[src/rtl/mem_port_arbiter.sv]
// Two-port round-robin arbiter in front of the single-ported byte-lane data RAM.
// Optional statistics counters are compiled in with `define MEM_ARB_STATS_EN.
module mem_port_arbiter #(
   parameter int AW = 12,
   parameter int DW = 32
) (
   input  logic          clk,
   input  logic          rst_n,
   input  logic          a_req,
   input  logic          a_we,
   input  logic [1:0]    a_mode,
   input  logic [AW-1:0] a_addr,
   input  logic [DW-1:0] a_wdata,
   output logic          a_ack,
   output logic          a_err,
   output logic [DW-1:0] a_rdata,
   input  logic          b_req,
   input  logic          b_we,
   input  logic [1:0]    b_mode,
   input  logic [AW-1:0] b_addr,
   input  logic [DW-1:0] b_wdata,
   output logic          b_ack,
   output logic          b_err,
   output logic [DW-1:0] b_rdata,
   output logic          ram_we,
   output logic [1:0]    ram_mode,
   output logic [AW-1:0] ram_addr,
   output logic [DW-1:0] ram_wdata,
   input  logic [DW-1:0] ram_rdata,
   output logic          busy
`ifdef MEM_ARB_STATS_EN
   ,
   input  logic          stat_clr,
   output logic [15:0]   stat_a_cnt,
   output logic [15:0]   stat_b_cnt,
   output logic [15:0]   stat_err_cnt
`endif
);

   typedef enum logic [1:0] {S_IDLE, S_ACCESS, S_RESP} state_t;

   state_t        state_q, state_d;
   logic          sel_q, sel_d;            // 0 = A, 1 = B
   logic          last_grant_q, last_grant_d;
   logic          we_q, we_d;
   logic          err_q, err_d;
   logic          ram_we_q, ram_we_d;
   logic [1:0]    ram_mode_q, ram_mode_d;
   logic [AW-1:0] ram_addr_q, ram_addr_d;
   logic [DW-1:0] ram_wdata_q, ram_wdata_d;
   logic          a_ack_q, a_ack_d, a_err_q, a_err_d;
   logic          b_ack_q, b_ack_d, b_err_q, b_err_d;
   logic [DW-1:0] a_rdata_q, a_rdata_d, b_rdata_q, b_rdata_d;
   logic          grant_b, req_we, req_err;
   logic [1:0]    req_mode;
   logic [AW-1:0] req_addr;
   logic [DW-1:0] req_wdata, cap_rdata;
`ifdef MEM_ARB_STATS_EN
   logic [15:0]   stat_a_q, stat_a_d, stat_b_q, stat_b_d, stat_e_q, stat_e_d;
`endif

   function automatic logic align_err(input logic [1:0] mode, input logic [1:0] lo);
      case (mode)
         2'd0:    return lo != 2'b00;
         2'd1:    return lo[0];
         2'd2:    return 1'b0;
         default: return 1'b1;
      endcase
   endfunction

   always_comb begin
      state_d      = state_q;
      sel_d        = sel_q;
      last_grant_d = last_grant_q;
      we_d         = we_q;
      err_d        = err_q;
      ram_we_d     = 1'b0;
      ram_mode_d   = ram_mode_q;
      ram_addr_d   = ram_addr_q;
      ram_wdata_d  = ram_wdata_q;
      a_ack_d      = 1'b0;
      a_err_d      = 1'b0;
      a_rdata_d    = a_rdata_q;
      b_ack_d      = 1'b0;
      b_err_d      = 1'b0;
      b_rdata_d    = b_rdata_q;
      // B wins only when A is idle or A had the previous grant
      grant_b      = b_req && (!a_req || !last_grant_q);
      req_we       = grant_b ? b_we    : a_we;
      req_mode     = grant_b ? b_mode  : a_mode;
      req_addr     = grant_b ? b_addr  : a_addr;
      req_wdata    = grant_b ? b_wdata : a_wdata;
      req_err      = align_err(req_mode, req_addr[1:0]);
      cap_rdata    = (err_q || we_q) ? '0 : ram_rdata;

      case (state_q)
         S_IDLE: begin
            if (a_req || b_req) begin
               sel_d        = grant_b;
               last_grant_d = grant_b;
               we_d         = req_we;
               err_d        = req_err;
               ram_we_d     = req_we && !req_err;
               ram_mode_d   = req_mode;
               ram_addr_d   = req_addr;
               ram_wdata_d  = req_wdata;
               state_d      = S_ACCESS;
            end
         end
         S_ACCESS: begin
            if (sel_q) begin
               b_ack_d   = 1'b1;
               b_err_d   = err_q;
               b_rdata_d = cap_rdata;
            end else begin
               a_ack_d   = 1'b1;
               a_err_d   = err_q;
               a_rdata_d = cap_rdata;
            end
            state_d = S_RESP;
         end
         default: state_d = S_IDLE;
      endcase

`ifdef MEM_ARB_STATS_EN
      stat_a_d = stat_a_q;
      stat_b_d = stat_b_q;
      stat_e_d = stat_e_q;
      if (stat_clr) begin
         stat_a_d = '0;
         stat_b_d = '0;
         stat_e_d = '0;
      end else if (state_q == S_RESP) begin
         if (!sel_q && stat_a_q != 16'hFFFF) stat_a_d = stat_a_q + 16'd1;
         if (sel_q && stat_b_q != 16'hFFFF)  stat_b_d = stat_b_q + 16'd1;
         if (err_q && stat_e_q != 16'hFFFF)  stat_e_d = stat_e_q + 16'd1;
      end
`endif
   end

   always_ff @(posedge clk) begin
      if (!rst_n) begin
         state_q      <= S_IDLE;
         sel_q        <= 1'b0;
         last_grant_q <= 1'b1;
         we_q         <= 1'b0;
         err_q        <= 1'b0;
         ram_we_q     <= 1'b0;
         ram_mode_q   <= '0;
         ram_addr_q   <= '0;
         ram_wdata_q  <= '0;
         a_ack_q      <= 1'b0;
         a_err_q      <= 1'b0;
         a_rdata_q    <= '0;
         b_ack_q      <= 1'b0;
         b_err_q      <= 1'b0;
         b_rdata_q    <= '0;
`ifdef MEM_ARB_STATS_EN
         stat_a_q     <= '0;
         stat_b_q     <= '0;
         stat_e_q     <= '0;
`endif
      end else begin
         state_q      <= state_d;
         sel_q        <= sel_d;
         last_grant_q <= last_grant_d;
         we_q         <= we_d;
         err_q        <= err_d;
         ram_we_q     <= ram_we_d;
         ram_mode_q   <= ram_mode_d;
         ram_addr_q   <= ram_addr_d;
         ram_wdata_q  <= ram_wdata_d;
         a_ack_q      <= a_ack_d;
         a_err_q      <= a_err_d;
         a_rdata_q    <= a_rdata_d;
         b_ack_q      <= b_ack_d;
         b_err_q      <= b_err_d;
         b_rdata_q    <= b_rdata_d;
`ifdef MEM_ARB_STATS_EN
         stat_a_q     <= stat_a_d;
         stat_b_q     <= stat_b_d;
         stat_e_q     <= stat_e_d;
`endif
      end
   end

   assign ram_we    = ram_we_q;
   assign ram_mode  = ram_mode_q;
   assign ram_addr  = ram_addr_q;
   assign ram_wdata = ram_wdata_q;
   assign a_ack     = a_ack_q;
   assign a_err     = a_err_q;
   assign a_rdata   = a_rdata_q;
   assign b_ack     = b_ack_q;
   assign b_err     = b_err_q;
   assign b_rdata   = b_rdata_q;
   assign busy      = (state_q != S_IDLE);
`ifdef MEM_ARB_STATS_EN
   assign stat_a_cnt   = stat_a_q;
   assign stat_b_cnt   = stat_b_q;
   assign stat_err_cnt = stat_e_q;
`endif

endmodule

[config.mk]
export PLATFORM = asap7
export DESIGN_NAME = mem_port_arbiter
export DESIGN_NICKNAME = d
export VERILOG_FILES = /design/src/rtl/mem_port_arbiter.sv
export SDC_FILE = /design/constraint.sdc
export NUM_CORES = 1
export LEC_CHECK = 0
export BUFFER_PORTS_ARGS = -buffer_cell BUFx2_ASAP7_75t_R
export CORE_MARGIN = 2
export CORE_UTILIZATION = 50
export CORNER = BC
export DETAILED_ROUTE_END_ITERATION = 6
export PLACE_DENSITY = 0.8
export SLEW_MARGIN = 20
export SYNTH_ARGS = -nofsm -noshare
export SYNTH_HDL_FRONTEND = slang
export SYNTH_SLANG_ARGS = --single-unit
[constraint.sdc]
# times in ps, capacitances in fF
create_clock -name clk -period 200 [get_ports clk]
set_clock_uncertainty 15 [all_clocks]
set_input_delay 0 -clock clk [delete_from_list [all_inputs] [get_ports clk]]
set_output_delay 0 -clock clk [all_outputs]
set_load 3 [all_outputs]
Word-level counts from Yosys, hierarchy flattened
Index checks and enable logic that the tools add are counted.
{"block": "totals", "mem_bits_rw": 0, "word_cells": 51, "latch_bits": 0, "register_bits": 121, "mem_bits_ro": 0, "mem_count": 0, "output_inout_bits": 116}
{"block": "classes", "bitwise": 3, "div_mod_pow": 0, "eq_ne": 4, "add_sub_neg": 0, "n_reduce_logical": 19, "n_mux": 10, "shift": 0, "multipliers": 0, "n_lt_le_gt_ge": 0}
{"cell": "2-to-1 mux 32 bit", "count": 2}
{"cell": "2-to-1 mux 12 bit", "count": 1}
{"cell": "AND reduction 2 bit", "count": 4}
{"cell": "AND reduction 3 bit", "count": 2}
{"cell": "== test 2 x 1 -> 1 bit, second input constant", "count": 2}
{"cell": "zero test 2 bit", "count": 2}
{"cell": "2-to-1 mux 2 bit", "count": 2}
{"cell": "case mux 2 bit (2 select lines)", "count": 1}
{"cell": "nonzero test 2 bit", "count": 2}
{"cell": "zero test 1 bit", "count": 3}
{"cell": "logical OR 1 bit", "count": 3}
{"cell": "2-to-1 mux 1 bit", "count": 3}
{"cell": "NOT 1 bit", "count": 3}
{"cell": "case mux 1 bit (3 select lines)", "count": 1}
{"cell": "OR reduction 3 bit", "count": 1}
{"cell": "== test 2 bit, second input constant", "count": 1}
{"cell": "logical AND 1 bit", "count": 2}
{"cell": "!= test 2 bit, second input constant", "count": 1}

Longest topological paths before layout
Gate-level depths: netlist (run 1).
{"block": "logic_depth", "word_depth": 8, "depth_mapped": 7, "ltp_nobuf": 5}

Worst setup path after synthesis (run 1)
No wires, ideal clock.
{"block": "synth_path", "kind": "register to register", "startpoint": "reg state_q[0]", "endpoint": "reg ram_addr_q[10] (netlist: ram_addr[10])", "arrival_time_ps": 162.5, "t_required_ps": 174.9, "path_stages_with_launch": 7, "n_path_buf": 2, "period_less_slack_ps": 187.6, "path_slack_ps": 12.4, "cell_sequence": "DFFHQNx1 -> NAND2x2 -> AO21x1 -> BUFx4f -> BUFx6f -> OR3x1 -> OA211x2"}
{"block": "synth_via", "elab_chain_cells": 2}
{"item": "from (decl)", "line_no": "42", "text": "state_t state_q, state_d;"}
{"item": "from (signal assigned)", "line_no": "164", "text": "state_q <= state_d;"}
{"item": "zero test 2 bit", "line_no": "96", "text": "case (state_q)"}
{"item": "AND reduction 2 bit (no line)"}
{"item": "to (signal assigned)", "line_no": "171", "text": "ram_addr_q <= ram_addr_d;"}
{"item": "to (decl)", "line_no": "49", "text": "logic [AW-1:0] ram_addr_q, ram_addr_d;"}
Every way passes these cells.
A chain may end at the register's enable or synchronous reset.

Worst setup path in the final report (run 1)
{"block": "layout_path", "startpoint": "reg last_grant_q", "endpoint": "reg ram_wdata_q[1] (netlist: ram_wdata[1])"}
{"block": "layout_via", "elab_chain_cells": 4}
{"item": "from (decl)", "line_no": "44", "text": "logic last_grant_q, last_grant_d;"}
{"item": "from (signal assigned)", "line_no": "166", "text": "last_grant_q <= last_grant_d;"}
{"item": "zero test 1 bit", "line_no": "88", "text": "grant_b = b_req && (!a_req || !last_grant_q);"}
{"item": "logical OR 1 bit", "line_no": "88"}
{"item": "logical AND 1 bit", "line_no": "88"}
{"item": "2-to-1 mux 32 bit", "line_no": "92", "text": "req_wdata = grant_b ? b_wdata : a_wdata;"}
{"item": "to (signal assigned)", "line_no": "172", "text": "ram_wdata_q <= ram_wdata_d;"}
{"item": "to (decl)", "line_no": "50", "text": "logic [DW-1:0] ram_wdata_q, ram_wdata_d;"}
Every way passes these cells.

==> implementation parameters, run 1 <==
Parameter                              Value

Place
  Weighted congestion reported at the end of routability-driven placement ... 0.576
  Buffers added on ports ... 245
  Placed cell count ... 984
  Detailed placement HPWL ... 1660 um
  Worst-case setup slack after placement ... 11.4 ps
  Placed instance area ... 101 um^2

Pwr
  Total power divided by cell area ... 23,100 mW/mm^2
  Sequential share of power ... 0.339
  Combinational share of power ... 0.284
  Clock group share of total power ... 0.377
  Fraction of power spent switching nets ... 0.262
  Peak VDD IR ... 0.00848 V
  Internal power of the cells ... 2.32 mW
  P_sw ... 0.821 mW
  Overall power of the completed layout ... 3.14 mW
  Leak ... 94.0 nW

Floorplanning
  CORE AREA ... 158 um^2
  Die span in x ... 16.8 um
  Rows ... 46
  Die ar. ... 283 um^2
  Vert. Die Dim ... 16.8 um
  Starting utilization of the core area ... 0.521
  Num ports ... 246

Worst hold path
  Hold Crit Depth ... 6
  Startpoint of the worst hold path ... b_addr[1]
  Tightest Hold Check Type ... input port to register
  Hold worst-path end ... err_q

Critical path
  Crit Path Class ... register to register
  Register-to-register path setup slack ... -10 ps
  Arrival time worst endpoint ... 254 ps
  Crit path capture type ... register
  Critical path data required time ... 244 ps
  Endpoint of the worst-slack reg-to-reg timing path ... ram_wdata[1]
  Startpoint of the worst-slack reg-to-reg timing path ... last_grant_q
  Number of cells traversed by the worst register-to-register path ... 6
  Startpoint class of the critical path ... register
  Worst-path fanout max ... 31

Timing
  Setup violations, final ... 20
  Final number of max-transition violations ... 0
  Portion of the clock cycle consumed by the worst path in the final layout ... 1.05
  Post-layout worst setup margin ... -9.78 ps
  Relative slew slack ... 0.631
  Final number of hold-violating endpoints ... 0
  Measured slew at the worst slew-check pin ... 118 ps
  Top achievable clock speed ... 4770 MHz
  Final critical path time including I/O delays and setup ... 210 ps

Route
  Total wire length after detailed routing ... 3320 um
  Number of iterations in the first detailed-routing pass ... 4
  Detail Route Antenna Nets ... 0
  Drt initial violations ... 264
  Post-route DRC ... 0
  Drt via density ... 6.69
  Detailed-route via count ... 9,448
  WL per Instance ... 2.35 um

CTS
  Clock Latency Late Sink ... 62 ps
  Clock transition at the registers of the reported paths ... 12 ps
  Maximum clock insertion buffer count ... 2
  Clock tree from TritonCTS ... done
  CTS Buf Count ... 17
  Clock Tree Root ... BUFx4_ASAP7_75t_R
  Number of H-tree levels ... 4
  Number of sinks handled by clock tree synthesis ... 121

Synthesis
  Leading post-synthesis cells by cell area ... DFFHQNx1_ASAP7_75t_R (43%), OA211x2_ASAP7_75t_R (16%), AND2x2_ASAP7_75t_R (9.0%)
  Number of instances in the synthesized netlist ... 682
  Share of async-settable or async-resettable flops after synthesis ... 0
  Synth top area share ... 0.428
  Post-synth design cell area ... 82.4 um^2
  Most frequent cell after synthesis ... INVx1_ASAP7_75t_R
  Synthesis-stage register bit count ... 121
  Synthesized area divided by synthesized cell count ... 0.121 um^2
  Syn Nets ... 812
  Most used standard cells in the synthesized netlist ... INVx1_ASAP7_75t_R (129), DFFHQNx1_ASAP7_75t_R (121), OA211x2_ASAP7_75t_R (113), AND2x2_ASAP7_75t_R (85), OR2x2_ASAP7_75t_R (65)
  Sequential element share of the synthesized area ... 0.428
  Number of warnings issued by yosys ... 1
  Distinct cell type count after synthesis ... 24
  Flip-flop cell with the highest count after synthesis ... DFFHQNx1_ASAP7_75t_R
  Dominant cell type by area after synthesis ... DFFHQNx1_ASAP7_75t_R

Final layout
  Number of inserted filler cells in the final layout ... 548
  Fin cells ... 1,412
  Multi-input gate area ... 37.3 um^2
  Area added between synthesis and finish ... 64.7%
  Non-Filler Cell Area, Final ... 136 um^2
  Register cell area after layout ... 35.3 um^2
  ANT cells ... 0
  Share of final-layout standard cells stronger than drive strength 1 ... 0.730
  Nets@finish ... 1,439

Global route
  Remaining Overflow, GRT ... 0
  GRT busiest layer ... M3
  Global-route M4 utilization ... 0.0756
  Global routing M3 resource utilization ... 0.201
  Via count of the first global-routing pass ... 7,318
  Largest net degree at the start of global routing ... 74
  Combined global-route utilization of all metal layers ... 0.106
  First-pass GRT wire length ... 3820 um
  M2 track demand over resource ... 0.200

Run
  Maxcap violations ... 0

Run status
  Status ... finished with violations
  Violated checks ... negative setup slack
-- metal layers --
metal  wire, um  vias up
M1            -     3470
M2          986     4738
M3         1610     1054
M4          530      178
M5          176        4
M6            1        4
M7            8        -
-- final cells by class --
class / instances / share of cell area
flip-flops and latches: 121 / 0.260
clock inverters: 2 / 0.00107
repair buffers: 660 / 0.360
inverters: 130 / 0.0421
well taps: 92 / 0.0198
multi-input cells: 379 / 0.274
clock buffers: 28 / 0.0421
-- layout by cell type, fill, tap and decap left out, types with 2 or more instances in the layout --
cell type               n
BUFx2_ASAP7_75t_R     642
INVx1_ASAP7_75t_R     129
DFFHQNx1_ASAP7_75t_R  119
OA211x2_ASAP7_75t_R   113
AND2x2_ASAP7_75t_R     83
OR2x2_ASAP7_75t_R      65
OR3x1_ASAP7_75t_R      51
AND3x1_ASAP7_75t_R     38
BUFx10_ASAP7_75t_R     17
BUFx3_ASAP7_75t_R      11
AND2x4_ASAP7_75t_R      8
BUFx6f_ASAP7_75t_R      6
AO32x1_ASAP7_75t_R      5
BUFx4f_ASAP7_75t_R      5
AO21x1_ASAP7_75t_R      4
NOR2x1_ASAP7_75t_R      4
BUFx12_ASAP7_75t_R      4
INVx3_ASAP7_75t_R       3
NAND2x1_ASAP7_75t_R     2
BUFx24_ASAP7_75t_R      2
DFFHQNx2_ASAP7_75t_R    2
-- flip-flops by register name (all words and copies together) (netlist names), 2 cells and up --
register	flops
a_rdata	32
ram_mode	2
b_rdata	32
ram_addr	12
ram_wdata	32
state_q	2
-- logic make-up (layout without fill, tap and decap cells) --
kind of cell,count (synthesis),after routing,share of synthesized area
AO/OA/AOI/OAI,125,125,0.176
buffers and inverters,182,820,0.121
flip-flops,121,121,0.428
AND/OR/NAND/NOR,254,254,0.275
-- worst max-delay path by stage --
| stage | startpoint | endpoint | slack [ps] | cells after the start |
|---|---|---|---|---|
| global route | last_grant_q | ram_wdata[1] | -8 | 6 |
| CTS | state_q[0] | ram_addr[0] | 2 | 5 |
| floorplan | state_q[0] | ram_addr[10] | 12 | 6 |
| detailed placement | state_q[1] | b_rdata[8] | 11 | 5 |
| finish | last_grant_q | ram_wdata[1] | -10 | 6 |
| global placement | state_q[0] | ram_addr[0] | 14 | 4 |
-- through the flow --
| stage | TNS [ps] | util | hold slack, ps |
|---|---|---|---|
| final | -65.8 | 0.857 | 5.00 |
| after global routing | -68.4 | 0.857 | 3.65 |
| after CTS | 0 | 0.766 | -42.7 |
| after detailed placement | 0 | 0.635 | 12.4 |
| after global placement | 0 | 0.635 | 12.1 |
| after floorplan | 0 | - | -5.01 |
-- critical path, stage by stage (launching register included) --
cell	delay, ps
DFFHQNx2_ASAP7_75t_R	50
OA21x2_ASAP7_75t_R	24
BUFx10_ASAP7_75t_R	22
AND2x2_ASAP7_75t_R	22
BUFx2_ASAP7_75t_R	14
OR3x1_ASAP7_75t_R	22
OA211x2_ASAP7_75t_R	27
-- repair_timing --
action,CTS,global route
hold endpoints to repair,121,78
setup buffers,0,2
setup endpoints to repair,0,18
hold buffers,204,192
resized for setup,0,6
-- power groups by stage --
stage	clock network (mW)	registers (mW)	logic (mW)
after floorplan	0	1.08	0.472
after global placement	0	1.08	0.644
after detailed placement	0	1.08	0.646
after CTS	1.18	1.06	0.748
after global routing	1.21	1.07	0.913
final	1.18	1.06	0.890
No activity file was read; power rests on OpenSTA's default activity.
==> inputs of run 2 (changes only) <==
==> constraint.sdc (replaced) <==
# times in ps, capacitances in fF
create_clock -name clk -period 230 [get_ports clk]
set_clock_uncertainty 15 [all_clocks]
set_input_delay 0 -clock clk [delete_from_list [all_inputs] [get_ports clk]]
set_output_delay 0 -clock clk [all_outputs]
set_load 3 [all_outputs]
==> run 2 against run 1 <==
The flow still finishes with violations (negative setup slack). Die area unchanged. Clock power down 28%. Register-to-register slack about the same. Critical path depth up 2. Sequential share of layout area up 0.19 points. Non-clock buffer count up 7. Final cell count up 0.50%. Flip-flop and latch count unchanged. Combinational power down 8.7%. Clock-buffer cell count down 4. Via count up 3.2%. Critical path type unchanged.
==> implementation parameters, run 2 (synthesis results as in run 1) <==
Parameter                              Value

Run status
  Status ... finished with violations
  Violated checks ... negative setup slack

Timing
  Relative slew slack ... 0.779 (+0.147)
  Top achievable clock speed ... 4170 MHz (-13%)
  Final number of hold-violating endpoints ... 0 (unchanged)
  Final number of max-transition violations ... 0 (unchanged)
  Setup violations, final ... 22 (+10%)
  Summed negative setup slack over all endpoints ... -72.5 ps (-6.64 ps)
  Post-layout worst setup margin ... -9.85 ps (-0.0681 ps)
  Portion of the clock cycle consumed by the worst path in the final layout ... 1.04 (-0.00608)
  Final critical path time including I/O delays and setup ... 240 ps (+30.1 ps)
  Measured slew at the worst slew-check pin ... 70.8 ps (-47.2 ps)

Pwr
  Peak VDD IR ... 0.00708 V (-17%)
  Leak ... 93.6 nW (-0.43%)
  Overall power of the completed layout ... 2.59 mW (-17%)
  Total power divided by cell area ... 19,200 mW/mm^2 (-17%)

Worst hold path
  Startpoint of the worst hold path ... a_mode[0]
  Hold Crit Depth ... 6 (unchanged)
  Hold worst-path end ... err_q
  Tightest Hold Check Type ... input port to register

Floorplanning
  Die span in x ... 16.8 um (unchanged)
  Vert. Die Dim ... 16.8 um (unchanged)
  Starting utilization of the core area ... 0.521 (unchanged)
  Num ports ... 246 (unchanged)
  CORE AREA ... 158 um^2 (unchanged)
  Die ar. ... 283 um^2 (unchanged)
  Rows ... 46 (unchanged)

Critical path
  Critical path buffers and inverters ... 4 (+2)
  Cell seen most often among critical-path stages ... BUFx2_ASAP7_75t_R
  Crit path capture type ... register
  Startpoint of the worst-slack reg-to-reg timing path ... last_grant_q
  Endpoint of the worst-slack reg-to-reg timing path ... ram_addr[4]
  Worst-path fanout max ... 34 (+9.7%)
  Arrival time worst endpoint ... 285 ps (+30 ps)
  Startpoint class of the critical path ... register
  Critical Path Slowest Stage Cell ... DFFHQNx2_ASAP7_75t_R
  Register-to-register path setup slack ... -10 ps (about the same)
  Crit Path Class ... register to register
  Crit path largest cell delay ... 48 ps (-2 ps)
  Chain of cells forming the critical path ... OA21x2 -> BUFx6f -> AND2x2 -> BUFx2 -> OR3x1 -> BUFx2 -> OA211x2 -> BUFx2
  Critical path data required time ... 275 ps (+30 ps)
  Critical path depth ... 8 (+2)
  Number of cells traversed by the worst register-to-register path ... 8 (+2)
  Kind of cell with the highest combined delay on the critical path ... buffers and inverters

Route
  Detailed-route via count ... 9,753 (+3.2%)
  Drt initial violations ... 295 (+12%)
  Post-route DRC ... 0 (unchanged)
  Wire length the detailed router placed on M2 ... 1000 um (+1.4%)
  Drt via density ... 6.87 (+2.7%)
  Number of iterations in the first detailed-routing pass ... 4 (unchanged)
  M4 wirelength from detailed routing ... 599 um (+13%)
  Amount of wire on M3 after detailed routing ... 1640 um (+1.7%)
  Detail Route Antenna Nets ... 0 (unchanged)
  Total wire length after detailed routing ... 3480 um (+4.8%)
  WL per Instance ... 2.45 um (+4.3%)

CTS
  Clock transition at the registers of the reported paths ... 12 ps (about the same)
  Number of H-tree levels ... 4 (unchanged)
  Clock Tree Root ... BUFx4_ASAP7_75t_R
  CTS Buf Count ... 17 (unchanged)
  Clock Latency Late Sink ... 61 ps (about the same)
  Maximum clock insertion buffer count ... 2 (unchanged)
  Number of sinks handled by clock tree synthesis ... 121 (unchanged)
  Clock tree from TritonCTS ... done

Place
  Placed instance area ... 100 um^2 (about the same)
  Buffers added on ports ... 245 (unchanged)
  Weighted congestion reported at the end of routability-driven placement ... 0.566 (-1.8%)
  Detailed placement HPWL ... 1680 um (+1.2%)

Global route
  Combined global-route utilization of all metal layers ... 0.113 (+0.00754)
  Remaining Overflow, GRT ... 0 (unchanged)
  Via count of the first global-routing pass ... 7,568 (+3.4%)
  Largest net degree at the start of global routing ... 61 (-18%)
  First-pass GRT wire length ... 4040 um (+5.9%)

Final layout
  Top library cells by usage in the layout, fill and taps aside ... BUFx2_ASAP7_75t_R (648), INVx1_ASAP7_75t_R (129), DFFHQNx1_ASAP7_75t_R (120)
  Area added between synthesis and finish ... 63.5%
  ANT cells ... 0 (unchanged)
  Commonest non-fill, non-tap cell in the layout ... BUFx2_ASAP7_75t_R
  Non-Filler Cell Area, Final ... 135 um^2 (-0.76%)
  Nets@finish ... 1,446 (+0.49%)
  Share of final-layout standard cells stronger than drive strength 1 ... 0.731 (about the same)

Run
  Maxcap violations ... 0 (unchanged)
## run 2: final cells by class
| cell class | instances | area [um^2] |
|---|---|---|
| Sequential cell | 121 | 35.3 |
| Inverter | 130 | 5.72 |
| Multi-Input combinational cell | 379 | 37.1 |
| Timing Repair Buffer | 667 | 49.2 |
| Clock inverter | 6 | 0.467 |
| Tap cell | 92 | 2.68 |
| Fill cell | 573 | 23.6 |
| Clock buffer | 24 | 4.21 |
## run 2: stage by stage
stage / util / cells / setup WS, ps / hold WS, ps
detailed placement: 0.635 / 985 / 30.8 / 13.3
floorplan: - / 682 / 42.4 / -5.01
finish: 0.851 / 1419 / -9.85 / 4.28
global route: 0.851 / 1419 / -8.81 / 2.69
global placement: 0.635 / 985 / 32.3 / 13.3
CTS: 0.759 / 1220 / 6.75 / -28.3
## run 2: where the power goes
part	total (mW)	leakage [nW]	switching (mW)	internal [mW]
logic	0.813	69.7	0.365	0.448
registers	0.928	19.6	0.0295	0.898
clock network	0.851	4.20	0.345	0.506
total	2.59	93.6	0.740	1.85
## run 2: layer usage
| metal | GRT usage | share of wire | vias to the layer above |
|---|---|---|---|
| M4 | 0.0786 | 0.17 | 232 |
| M7 | 0 | 0.0026 | - |
| M6 | 0 | 0.00086 | 4 |
| M1 | - | - | 3484 |
| M5 | 0.0426 | 0.064 | 4 |
| M3 | 0.224 | 0.47 | 1121 |
| M2 | 0.210 | 0.29 | 4908 |
## run 2: how the worst max path moves through the flow
stage            startpoint           end  slack [ps]
2_1_floorplan    state_q[0]  ram_addr[10]          42
3_3_place_gp     state_q[0]         err_q          32
3_5_place_dp     state_q[0]         err_q          31
4_1_cts        last_grant_q  ram_wdata[0]           7
5_1_grt        last_grant_q   ram_addr[4]          -9
6_report       last_grant_q   ram_addr[4]         -10
## run 2: worst register-to-register path, delay by kind of cell (launching register included)
kind,cells,stage delay (ps)
and+or+nand+nor,2,59
DFF,1,48
buffers and inverters,4,66
AOI/OAI and AO/OA,2,51
## run 2: what timing repair did
action | in CTS | in global routing
endpoints found under the setup margin | 0 | 17
endpoints found under the hold margin | 121 | 111
hold buffers | 205 | 196
gates resized for setup | 0 | 1
setup buffers | 0 | 3
==> inputs of run 3 (changes only) <==
--- a/config.mk
+++ b/config.mk
@@ -5,7 +5,7 @@
 export SDC_FILE = /design/constraint.sdc
 export NUM_CORES = 1
 export LEC_CHECK = 0
-export BUFFER_PORTS_ARGS = -buffer_cell BUFx2_ASAP7_75t_R
+export BUFFER_PORTS_ARGS = -buffer_cell BUFx4_ASAP7_75t_R
 export CORE_MARGIN = 2
 export CORE_UTILIZATION = 50
 export CORNER = BC
==> constraint.sdc (replaced) <==
# times in ps, capacitances in fF
create_clock -name clk -period 295 [get_ports clk]
set_clock_uncertainty 15 [all_clocks]
set_input_delay 0 -clock clk [delete_from_list [all_inputs] [get_ports clk]]
set_output_delay 0 -clock clk [all_outputs]
set_load 3 [all_outputs]
==> run 3 against run 2 <==
The flow now finishes without violations. Sequential power down 22%. Critical endpoint is now ram_wdata[23]. Highest routed layer unchanged. Setup slack better by 27 ps. First-iteration DRC count down 8.5%. Global-route usage up 0.75 points. Hold slack worse by 3.1 ps.
==> implementation parameters, run 3 (synthesis results as in run 1) <==
Parameter                              Value

Timing
  Setup repair after global routing missed its margin ... false
  Final critical path time including I/O delays and setup ... 278 ps (+38.3 ps)
  Relative slew slack ... 0.558 (-0.221)
  Top achievable clock speed ... 3590 MHz (-14%)
  Final number of max-transition violations ... 0 (unchanged)
  Summed negative setup slack over all endpoints ... 0 ps (+72.5 ps)
  Measured slew at the worst slew-check pin ... 142 ps (+70.7 ps)
  Final number of hold-violating endpoints ... 0 (unchanged)
  Portion of the clock cycle consumed by the worst path in the final layout ... 0.943 (-0.0998)
  Setup violations, final ... 0 (-100%)

Pwr
  Leak ... 97.4 nW (+4.2%)
  Clock group share of total power ... 0.359 (+0.031)
  Overall power of the completed layout ... 2.13 mW (-18%)
  Sequential share of power ... 0.339 (-0.019)
  Fraction of power spent switching nets ... 0.260 (-0.0251)
  P_sw ... 0.554 mW (-25%)
  Internal power of the cells ... 1.57 mW (-15%)
  Total power divided by cell area ... 15,700 mW/mm^2 (-18%)
  Combinational share of power ... 0.302 (-0.012)
  Peak VDD IR ... 0.00531 V (-25%)

Final layout
  Area added between synthesis and finish ... 64.4%
  Commonest non-fill, non-tap cell in the layout ... BUFx2_ASAP7_75t_R
  Fin cells ... 1,326 (-6.6%)
  ANT cells ... 0 (unchanged)
  Top library cells by usage in the layout, fill and taps aside ... BUFx2_ASAP7_75t_R (318), BUFx4_ASAP7_75t_R (246), INVx1_ASAP7_75t_R (129)
  Utilization after layout ... 0.856 (+0.00507)
  Share of final-layout standard cells stronger than drive strength 1 ... 0.710 (-0.0211)
  Nets@finish ... 1,352 (-6.5%)

Global route
  Via count of the first global-routing pass ... 7,872 (+4.0%)
  Combined global-route utilization of all metal layers ... 0.121 (+0.00753)
  First-pass GRT wire length ... 4320 um (+6.8%)
  Remaining Overflow, GRT ... 0 (unchanged)
  Largest net degree at the start of global routing ... 83 (+36%)

CTS
  Post-cts sizing count ... 0 (unchanged)
  Clock Latency Late Sink ... 62 ps (about the same)
  Maximum clock insertion buffer count ... 2 (unchanged)
  Number of H-tree levels ... 4 (unchanged)
  CTS Buf Count ... 17 (unchanged)
  Clock Tree Root ... BUFx4_ASAP7_75t_R
  Number of sinks handled by clock tree synthesis ... 121 (unchanged)
  Clock tree from TritonCTS ... done
  Clock transition at the registers of the reported paths ... 11 ps (about the same)

Route
  Drt via density ... 6.90 (+0.32%)
  Detailed-route via count ... 9,143 (-6.3%)
  M4 wirelength from detailed routing ... 559 um (-6.7%)
  Drt initial violations ... 270 (-8.5%)
  Post-route DRC ... 0 (unchanged)
  Detail Route Antenna Nets ... 0 (unchanged)
  Total wire length after detailed routing ... 3320 um (-4.5%)
  Wire length the detailed router placed on M2 ... 928 um (-7.2%)
  WL per Instance ... 2.51 um (+2.2%)
  Amount of wire on M3 after detailed routing ... 1600 um (-2.4%)
  Number of iterations in the first detailed-routing pass ... 4 (unchanged)

Place
  Weighted congestion reported at the end of routability-driven placement ... 0.570 (+0.72%)
  Placed cell count ... 979 (-0.61%)
  Detailed placement HPWL ... 1760 um (+5.1%)
  Buffers added on ports ... 245 (unchanged)

Critical path
  Chain of cells forming the critical path ... OA21x2 -> AND2x2 -> BUFx2 -> OR3x1 -> BUFx2 -> OA211x2 -> BUFx2
  Startpoint class of the critical path ... register
  Crit path capture type ... register
  Crit Path Class ... register to register
  Critical Path Slowest Stage Cell ... OA21x2_ASAP7_75t_R
  Crit path largest cell delay ... 67 ps (+19 ps)
  Arrival time worst endpoint ... 320 ps (+35 ps)
  Critical path data required time ... 337 ps (+62 ps)
  Worst-path fanout max ... 49 (+44%)
  Cell seen most often among critical-path stages ... BUFx2_ASAP7_75t_R

Floorplanning
  Starting utilization of the core area ... 0.521 (unchanged)
  CORE AREA ... 158 um^2 (unchanged)
  Num ports ... 246 (unchanged)
  Vert. Die Dim ... 16.8 um (unchanged)
  Die ar. ... 283 um^2 (unchanged)
  Die span in x ... 16.8 um (unchanged)
  Rows ... 46 (unchanged)

Run status
  Status ... complete, no violations

Run
  Maxcap violations ... 0 (unchanged)

Worst hold path
  Tightest Hold Check Type ... input port to register
run 3: per-layer routing:
metal	up-vias	global-route usage	share of wire
M3	1047	0.240	0.48
M6	2	0	0.00030
M4	204	0.0808	0.17
M1	3297	-	-
M2	4591	0.224	0.28
M7	-	0	0.00030
M5	2	0.0469	0.069
run 3: area by class of cell:
type                            count  area, um^2
Sequential cell                   121        35.3
Clock inverter                      3       0.219
Tap cell                           92        2.68
Multi-Input combinational cell    379        37.1
Inverter                          130        5.72
Fill cell                         540        22.8
Timing Repair Buffer              573        49.1
Clock buffer                       28        5.35
run 3: worst paths after layout:
kind,start,endpoint,slack (ps),cells past startpoint
max,last_grant_q,ram_wdata[23],17,7
min,a_wdata[18],ram_wdata[18],1,6
min reg2reg,sel_q,sel_q,36,2
max reg2reg,last_grant_q,ram_wdata[23],17,7
run 3: critical path: cells and delay by family (launching register included):
family,cells,cell delay [ps]
compound gates,2,92
buf+inv,3,44
flops,1,52
simple gates,2,56
run 3: what timing repair did:
| item | in CTS | in global routing |
|---|---|---|
| hold endpoints to repair | 119 | 83 |
| setup buffers | 0 | 0 |
| hold buffers | 205 | 111 |
| endpoints found under the setup margin | 0 | 0 |
run 3: power by group through the flow:
stage | clock network (mW) | registers (mW) | logic [mW]
2_1_floorplan | 0 | 0.734 | 0.320
3_3_place_gp | 0 | 0.736 | 0.485
3_5_place_dp | 0 | 0.736 | 0.490
4_1_cts | 0.761 | 0.719 | 0.577
5_1_grt | 0.782 | 0.723 | 0.658
6_report | 0.764 | 0.721 | 0.642
run 3: per-stage QoR:
step                hold WS (ps)  area, um^2  setup slack, ps
detailed placement          15.8         107             72.5
global placement            14.7         107             77.0
CTS                        -23.1         127             36.7
global route               0.347         135             15.4
floorplan                  -5.01        82.4              107
finish                      1.19         135             16.8
